--- src/rtl/shifter_pkg.sv ---
// Shared shifter constants: operation encodings, data and shift-amount widths,
// and the bit-reversal helper used to run left shifts through the right network.
package shifter_pkg;

    localparam int SHIFTER_DATA_W  = 32;
    localparam int SHIFTER_SHAMT_W = 5;

    typedef enum logic [1:0] {
        SHIFTER_OPERATION_LOGICAL_SHIFT_LEFT    = 2'b00,
        SHIFTER_OPERATION_LOGICAL_SHIFT_RIGHT   = 2'b01,
        SHIFTER_OPERATION_ARITHMETIC_SHIFT_RIGHT = 2'b10,
        SHIFTER_OPERATION_RESERVED              = 2'b11
    } shifter_op_e;

    // Mirror a data word end-for-end (bit 0 <-> bit 31).
    function automatic logic [SHIFTER_DATA_W-1:0] shifter_bit_reverse(
        input logic [SHIFTER_DATA_W-1:0] value
    );
        logic [SHIFTER_DATA_W-1:0] reversed;
        for (int i = 0; i < SHIFTER_DATA_W; i++) begin
            reversed[i] = value[SHIFTER_DATA_W-1-i];
        end
        return reversed;
    endfunction

endpackage

--- src/rtl/shifter_right_stage.sv ---
// One log stage of the right-shift network: conditionally shifts right by
// 2**SHIFT_LOG2, filling the vacated high bits with i_fill.
module shifter_right_stage #(
    parameter int DATA_W     = 32,
    parameter int SHIFT_LOG2 = 0
) (
    input  logic              i_enable,
    input  logic              i_fill,
    input  logic [DATA_W-1:0] i_data,
    output logic [DATA_W-1:0] o_data
);

    localparam int SHIFT = 1 << SHIFT_LOG2;

    logic [DATA_W-1:0] w_shifted;

    assign w_shifted = {{SHIFT{i_fill}}, i_data[DATA_W-1:SHIFT]};
    assign o_data    = i_enable ? w_shifted : i_data;

endmodule

--- src/rtl/shifter.sv ---
// 32-bit barrel shifter with a single registered output. Left shifts reuse the
// right-shift network by bit-reversing the operand going in and the result
// coming out; the fill bit distinguishes logical from arithmetic right shifts.
module shifter
    import shifter_pkg::*;
(
    input  logic                       clock,
    input  logic                       resetN,
    input  logic [1:0]                 operation,
    input  logic [SHIFTER_DATA_W-1:0]  leftOperand,
    input  logic [SHIFTER_SHAMT_W-1:0] rightOperand,
    output logic [SHIFTER_DATA_W-1:0]  result
);

    shifter_op_e                     w_op;
    logic                            w_is_left;
    logic                            w_is_sar;
    logic                            w_is_reserved;
    logic signed [SHIFTER_DATA_W-1:0] w_operand_s;
    logic                            w_fill;
    logic [SHIFTER_DATA_W-1:0]       w_stage [0:SHIFTER_SHAMT_W];
    logic [SHIFTER_DATA_W-1:0]       w_shifted;
    logic [SHIFTER_DATA_W-1:0]       w_next;
    logic [SHIFTER_DATA_W-1:0]       r_result_p0;

    // Operation decode
    assign w_op          = shifter_op_e'(operation);
    assign w_is_left     = (w_op == SHIFTER_OPERATION_LOGICAL_SHIFT_LEFT);
    assign w_is_sar      = (w_op == SHIFTER_OPERATION_ARITHMETIC_SHIFT_RIGHT);
    assign w_is_reserved = (w_op == SHIFTER_OPERATION_RESERVED);

    // Sign bit only feeds the fill for arithmetic shifts; logical fill is zero.
    // A left shift runs as a right shift of the reversed word, so its fill is
    // zero too and lands in the low bits after the output reversal.
    assign w_operand_s = leftOperand;
    assign w_fill      = w_is_sar & w_operand_s[SHIFTER_DATA_W-1];

    assign w_stage[0] = w_is_left ? shifter_bit_reverse(leftOperand) : leftOperand;

    genvar k;
    generate
        for (k = 0; k < SHIFTER_SHAMT_W; k++) begin : g_stage
            shifter_right_stage #(
                .DATA_W    (SHIFTER_DATA_W),
                .SHIFT_LOG2(k)
            ) u_stage (
                .i_enable (rightOperand[k]),
                .i_fill   (w_fill),
                .i_data   (w_stage[k]),
                .o_data   (w_stage[k+1])
            );
        end
    endgenerate

    assign w_shifted = w_is_left ? shifter_bit_reverse(w_stage[SHIFTER_SHAMT_W])
                                 : w_stage[SHIFTER_SHAMT_W];

    // Reserved code forces a clean zero rather than whatever the network produced.
    assign w_next = w_is_reserved ? '0 : w_shifted;

    // Result register: loads every edge, synchronous active-low clear has priority.
    always_ff @(posedge clock) begin
        if (!resetN) begin
            r_result_p0 <= '0;
        end else begin
            r_result_p0 <= w_next;
        end
    end

    assign result = r_result_p0;

endmodule

--- config.mk ---
export PLATFORM = asap7
export DESIGN_NAME = shifter
export DESIGN_NICKNAME = d
export VERILOG_FILES = /design/src/rtl/shifter_pkg.sv /design/src/rtl/shifter_right_stage.sv /design/src/rtl/shifter.sv
export SDC_FILE = /design/constraint.sdc
export NUM_CORES = 1
export LEC_CHECK = 0
export ABC_AREA = 1
export BUFFER_PORTS_ARGS = -buffer_cell BUFx2_ASAP7_75t_R
export CAP_MARGIN = 20
export CORE_MARGIN = 1
export CORE_UTILIZATION = 51
export CORNER = TC
export DETAILED_ROUTE_END_ITERATION = 10
export PLACE_DENSITY = 0.73
export SYNTH_ARGS = -nofsm -noshare
export SYNTH_HDL_FRONTEND = slang
export SYNTH_SLANG_ARGS = --single-unit
--- constraint.sdc ---
# times in ps, capacitances in fF
create_clock -name clock -period 330 [get_ports clock]
set_input_delay 66 -clock clock [delete_from_list [all_inputs] [get_ports clock]]
set_output_delay 66 -clock clock [all_outputs]
set_load 0.5 [all_outputs]
# Word-level counts from Yosys, hierarchy flattened

Index checks and enable logic that the tools add are counted.

Register bits after elaboration: 32
RAM bits: 0
Memories kept: 0
ROM bits: 0
Bits of input ports: 41
Bits in latches: 0

$add $sub $neg: 0
$lt $le $gt $ge: 0
Multiplexer cells: 7
Multiply operators: 0
Divide/modulo/power cells: 0
Eq/ne operators: 2
Reductions and logical operators: 2
Shifts and indexed selects: 0
Bitwise gates (word level): 2

Operators with widths:

| operator                              | number |
|---|---|
| 32-bit 2-to-1 mux                     | 7 |
| 2-bit == test (second input constant) | 2 |
| 2-bit logical NOT                     | 1 |
| 2-bit OR reduction                    | 1 |
| 1-bit bitwise AND                     | 1 |
| 1-bit inverter                        | 1 |

# Depth between registers and ports, before layout

Word-level depth: 8
Mapped depth: 12
Mapped depth without buffers: 9

# Cells and area by module

From an unflattened synthesis, not the netlist that was laid out.

Cell total of the unflattened synthesis: 760
Area, all modules: 91.169 um^2

Modules (own cells, without submodules):

| module                                    | cells each | area each (um^2) | instances |
|---|---|---|---|
| shifter                                   | 269        | 32.557           | 1 |
| shifter_right_stage at g_stage[0].u_stage | 104        | 13.574           | 1 |
| shifter_right_stage at g_stage[1].u_stage | 103        | 13.486           | 1 |
| shifter_right_stage at g_stage[3].u_stage | 96         | 12.991           | 1 |
| shifter_right_stage at g_stage[2].u_stage | 100        | 9.696            | 1 |
| shifter_right_stage at g_stage[4].u_stage | 88         | 8.865            | 1 |

# Worst setup path after synthesis

Ideal clock, no wire load.

Path kind: input to register
Start point: input operation[0]
End point: register r_result_p0[0], in the netlist result[0]
Cell stages on the path: 12
Slack: 34.0 ps
Library setup time: 21.5 ps
Buffers on the path: 3
Arrival: 274.5 ps
Path through: BUFx4f NOR2x2 BUFx12f BUFx12f NAND2x1 AOI21x1 OAI21x1 AOI21x1 OAI21x1 AOI21x1 OAI21x1 AOI21x1

Cells in the longest elaborated chain, start to end: 8
Elaborated cells between the ends (all ways): 12
Those cells by class: 2 x eq/ne; 7 x mux; 1 x bitwise; 2 x reduce/logical

RTL lines:

| item                                                          | line                         | source |
|---|---|---|
| start, declared                                               | shifter.sv:9                 | `input logic [1:0] operation,` |
| 2-bit == test / 2-bit logical NOT (equally long branches)     | shifter.sv:29, shifter.sv:28 |  |
| 1-bit bitwise AND / 32-bit 2-to-1 mux (equally long branches) | shifter.sv:36, shifter.sv:38 |  |
| 32-bit 2-to-1 mux (5 in a row)                                | shifter_right_stage.sv:18    | `assign o_data = i_enable ? w_shifted : i_data;` |
| 32-bit 2-to-1 mux                                             | shifter.sv:55                | `assign w_shifted = w_is_left ? shifter_bit_reverse(w_stage[SHIFTER_SHAMT_W])` |
| end signal, assigned                                          | shifter.sv:66                | `r_result_p0 <= w_next;` |
| end, declared                                                 | shifter.sv:24                | `logic [SHIFTER_DATA_W-1:0] r_result_p0;` |

Several ways; a longest one is shown, not always the timed one.
A chain may end at the register's enable or synchronous reset.

# Worst setup path in the final report

Start point: input operation[1]
End point: register r_result_p0[1], in the netlist result[1]

Same word-level chain as after synthesis.

==> results.json <==
{
  "status": "complete, no violations",
  "path_buf_inv": 3,
  "rows": 42,
  "p_leak_nw": 63.8,
  "clock_path_buffers": 2,
  "drt-initial-drc-count": 60,
  "maxCapViolations": 0,
  "synth.most_common_cell": "OAI21x1",
  "max_freq_ghz": 3.60,
  "critical_path_class": "in -> reg",
  "gp_congestion": 0.616,
  "synth-adder-area-share_pct": 0,
  "synth_fp_nets": 628,
  "synth-xor-area-share_pct": 0,
  "route.detailed.drc": 0,
  "grt_usage_pct": 10.4,
  "antenna_left": 0,
  "htreeDepth": 2,
  "hold_depth": 4,
  "register_area_um2": 9.33,
  "ys.flop_type": "DFFHQNx1",
  "drt-total-wl_um": 1490,
  "cp_top_family": "compound AO/OA/AOI/OAI gates",
  "yosysWarnings": 1,
  "multi_input_area_um2": 52.7,
  "relSlewSlack_pct": 39.4,
  "avgSynthCellArea_um2": 0.118,
  "grt_max_degree": 34,
  "initial_utilization_pct": 52.6,
  "path_cells": "BUFx2 > BUFx6f > BUFx6f > OAI21x1 > AOI21x1 > OAI21x1 > AOI21x1 > OAI21x1 > AOI21x1 > OAI21x1 > AOI21x1",
  "end_kind": "flop",
  "cts_tree": "done",
  "final.setup.tns_ps": 0,
  "synth_seq_cells": 32,
  "rsz0062_at_grt": "no",
  "synth_commonest_cells": "214 x OAI21x1, 203 x AOI21x1, 40 x INVx1, 32 x DFFHQNx1, 26 x NAND2x1",
  "finish.utilization_pct": 58.4,
  "dieArea_um2": 186,
  "largest_register_ffs": 32,
  "critPathRequiredTime_ps": 377,
  "ir_drop_mv": 2.60,
  "worstSetupPathDepth": 11,
  "drive_above_1_share_pct": 20.0,
  "finalSetupViolCount": 0,
  "wl_per_cell_um": 2.05,
  "max_stage_delay_ps": 29,
  "firstDrtPassIters": 3,
  "yosysTopAreaCellShare_pct": 36.0,
  "async_flop_share_pct": 0,
  "worst_slew_pin_slew_ps": 194,
  "final.fill_count": 699,
  "pwr_density_cell_nw_per_um2": 5540,
  "holdCritPathClass": "in -> reg",
  "hold_viol": 0,
  "path_max_fanout": 12,
  "path_clk_slew_ps": 20,
  "cp_slowest_cell": "BUFx6f",
  "via_per_inst": 7.77,
  "first_global_vias": 5124,
  "synthCells": 587,
  "synthTopCellsByArea": "OAI21x1 36%, AOI21x1 34%, DFFHQNx1 13%, NAND2x1 3.3%, INVx1 2.5%",
  "synth_comb_area_leader": "compound AO/OA/AOI/OAI gates",
  "io_pins": 73,
  "post-route-min-period_ps": 277,
  "ctsResizeCount": 0,
  "cp.arrival_ps": 324,
  "diodes": 0,
  "ctsRootBufferMaster": "BUFx4",
  "clkSinkCount": 32,
  "hold_buffers": 0,
  "syn_to_final_growth_pct": 11.1,
  "period_share_pct": 84.1,
  "ys_types": 18,
  "vias": 5634,
  "drv_slew": 0,
  "synthesis.area_um2": 69.3,
  "postCtsSetupBuffers": 0,
  "synth_top_area_cell": "OAI21x1",
  "grt_pass1_wl_um": 2510,
  "dieWidth_um": 13.7,
  "synth-compound-area-share_pct": 70.3,
  "synth-simple-area-share_pct": 5.70,
  "seq_area_frac_synth_pct": 13.5,
  "numCtsBuffers": 5,
  "die_h_um": 13.7,
  "startpoint_type": "input pin",
  "numPortBuffers": 72,
  "grt_overflow": 0,
  "core_area_um2": 132,
  "nets": 682,
  "dp_hpwl_um": 1280
}
-- cell type report --
type,count,area share (%)
Clock buffer,7,1.02
Inverter,40,2.35
Multi-Input combinational cell,457,68.5
Sequential cell,32,12.1
Tap cell,84,3.18
Timing Repair Buffer,105,12.8
-- path summary, 6_finish.rpt --
path | from | to
worst max-delay path | operation[1] | result[1]$_SDFF_PP0_
worst min-delay path | resetN | result[19]$_SDFF_PP0_
-- where the power goes --
group	switching [mW]	total [mW]	internal, mW
combinational	0.148	0.221	0.0728
clock	0.0363	0.0792	0.0430
sequential	0.00190	0.126	0.124
total	0.186	0.426	0.240
-- cell families (layout without fill, tap and decap cells) --
group,Yosys count,in the layout
AO/OA/AOI/OAI,418,418
buffers and inverters,98,152
AND/OR/NAND/NOR,39,39
flip-flops,32,32
-- stage by stage --
step	hold WS (ps)	power, mW	instances	instance area [um^2]	setup slack, ps
CTS	62.1	0.427	725	77.0	60.3
finish	62.4	0.426	725	77.0	52.6
global placement	121	0.349	718	76.2	5.02
global route	64.0	0.441	725	77.0	43.6
detailed placement	122	0.351	718	76.2	3.36
floorplan	102	0.312	587	69.3	34.0
-- placed cells by master, fill, tap and decap left out --
cell | synthesis | layout
OAI21x1 | 214 | 214
AND2x2 | 2 | 2
NAND2x2 | 8 | 8
INVx2 | 0 | 4
AO21x2 | 0 | 1
NAND2x1 | 26 | 26
BUFx24 | 0 | 1
BUFx6f | 2 | 24
BUFx10 | 0 | 1
AND4x1 | 1 | 1
BUFx4 | 5 | 5
INVx1 | 40 | 36
BUFx2 | 23 | 73
AOI21x1 | 203 | 203
BUFx3 | 18 | 8
NOR2x2 | 1 | 1
AND3x1 | 1 | 1
DFFHQNx1 | 32 | 32
-- layer usage --
| layer | up-vias | wire length, um | share of wire [%] | GRT usage [%] |
|---|---|---|---|---|
| M1 | 2190 | - | - | - |
| M2 | 3116 | 538 | 36 | 24.6 |
| M3 | 292 | 768 | 52 | 21.8 |
| M4 | 36 | 143 | 9.6 | 2.08 |
| M5 | 0 | 36 | 2.4 | 1.83 |
| M6 | 0 | 0 | 0 | 0 |
| M7 | - | 0 | 0 | 0 |
Power figures use the tool's default switching activity.
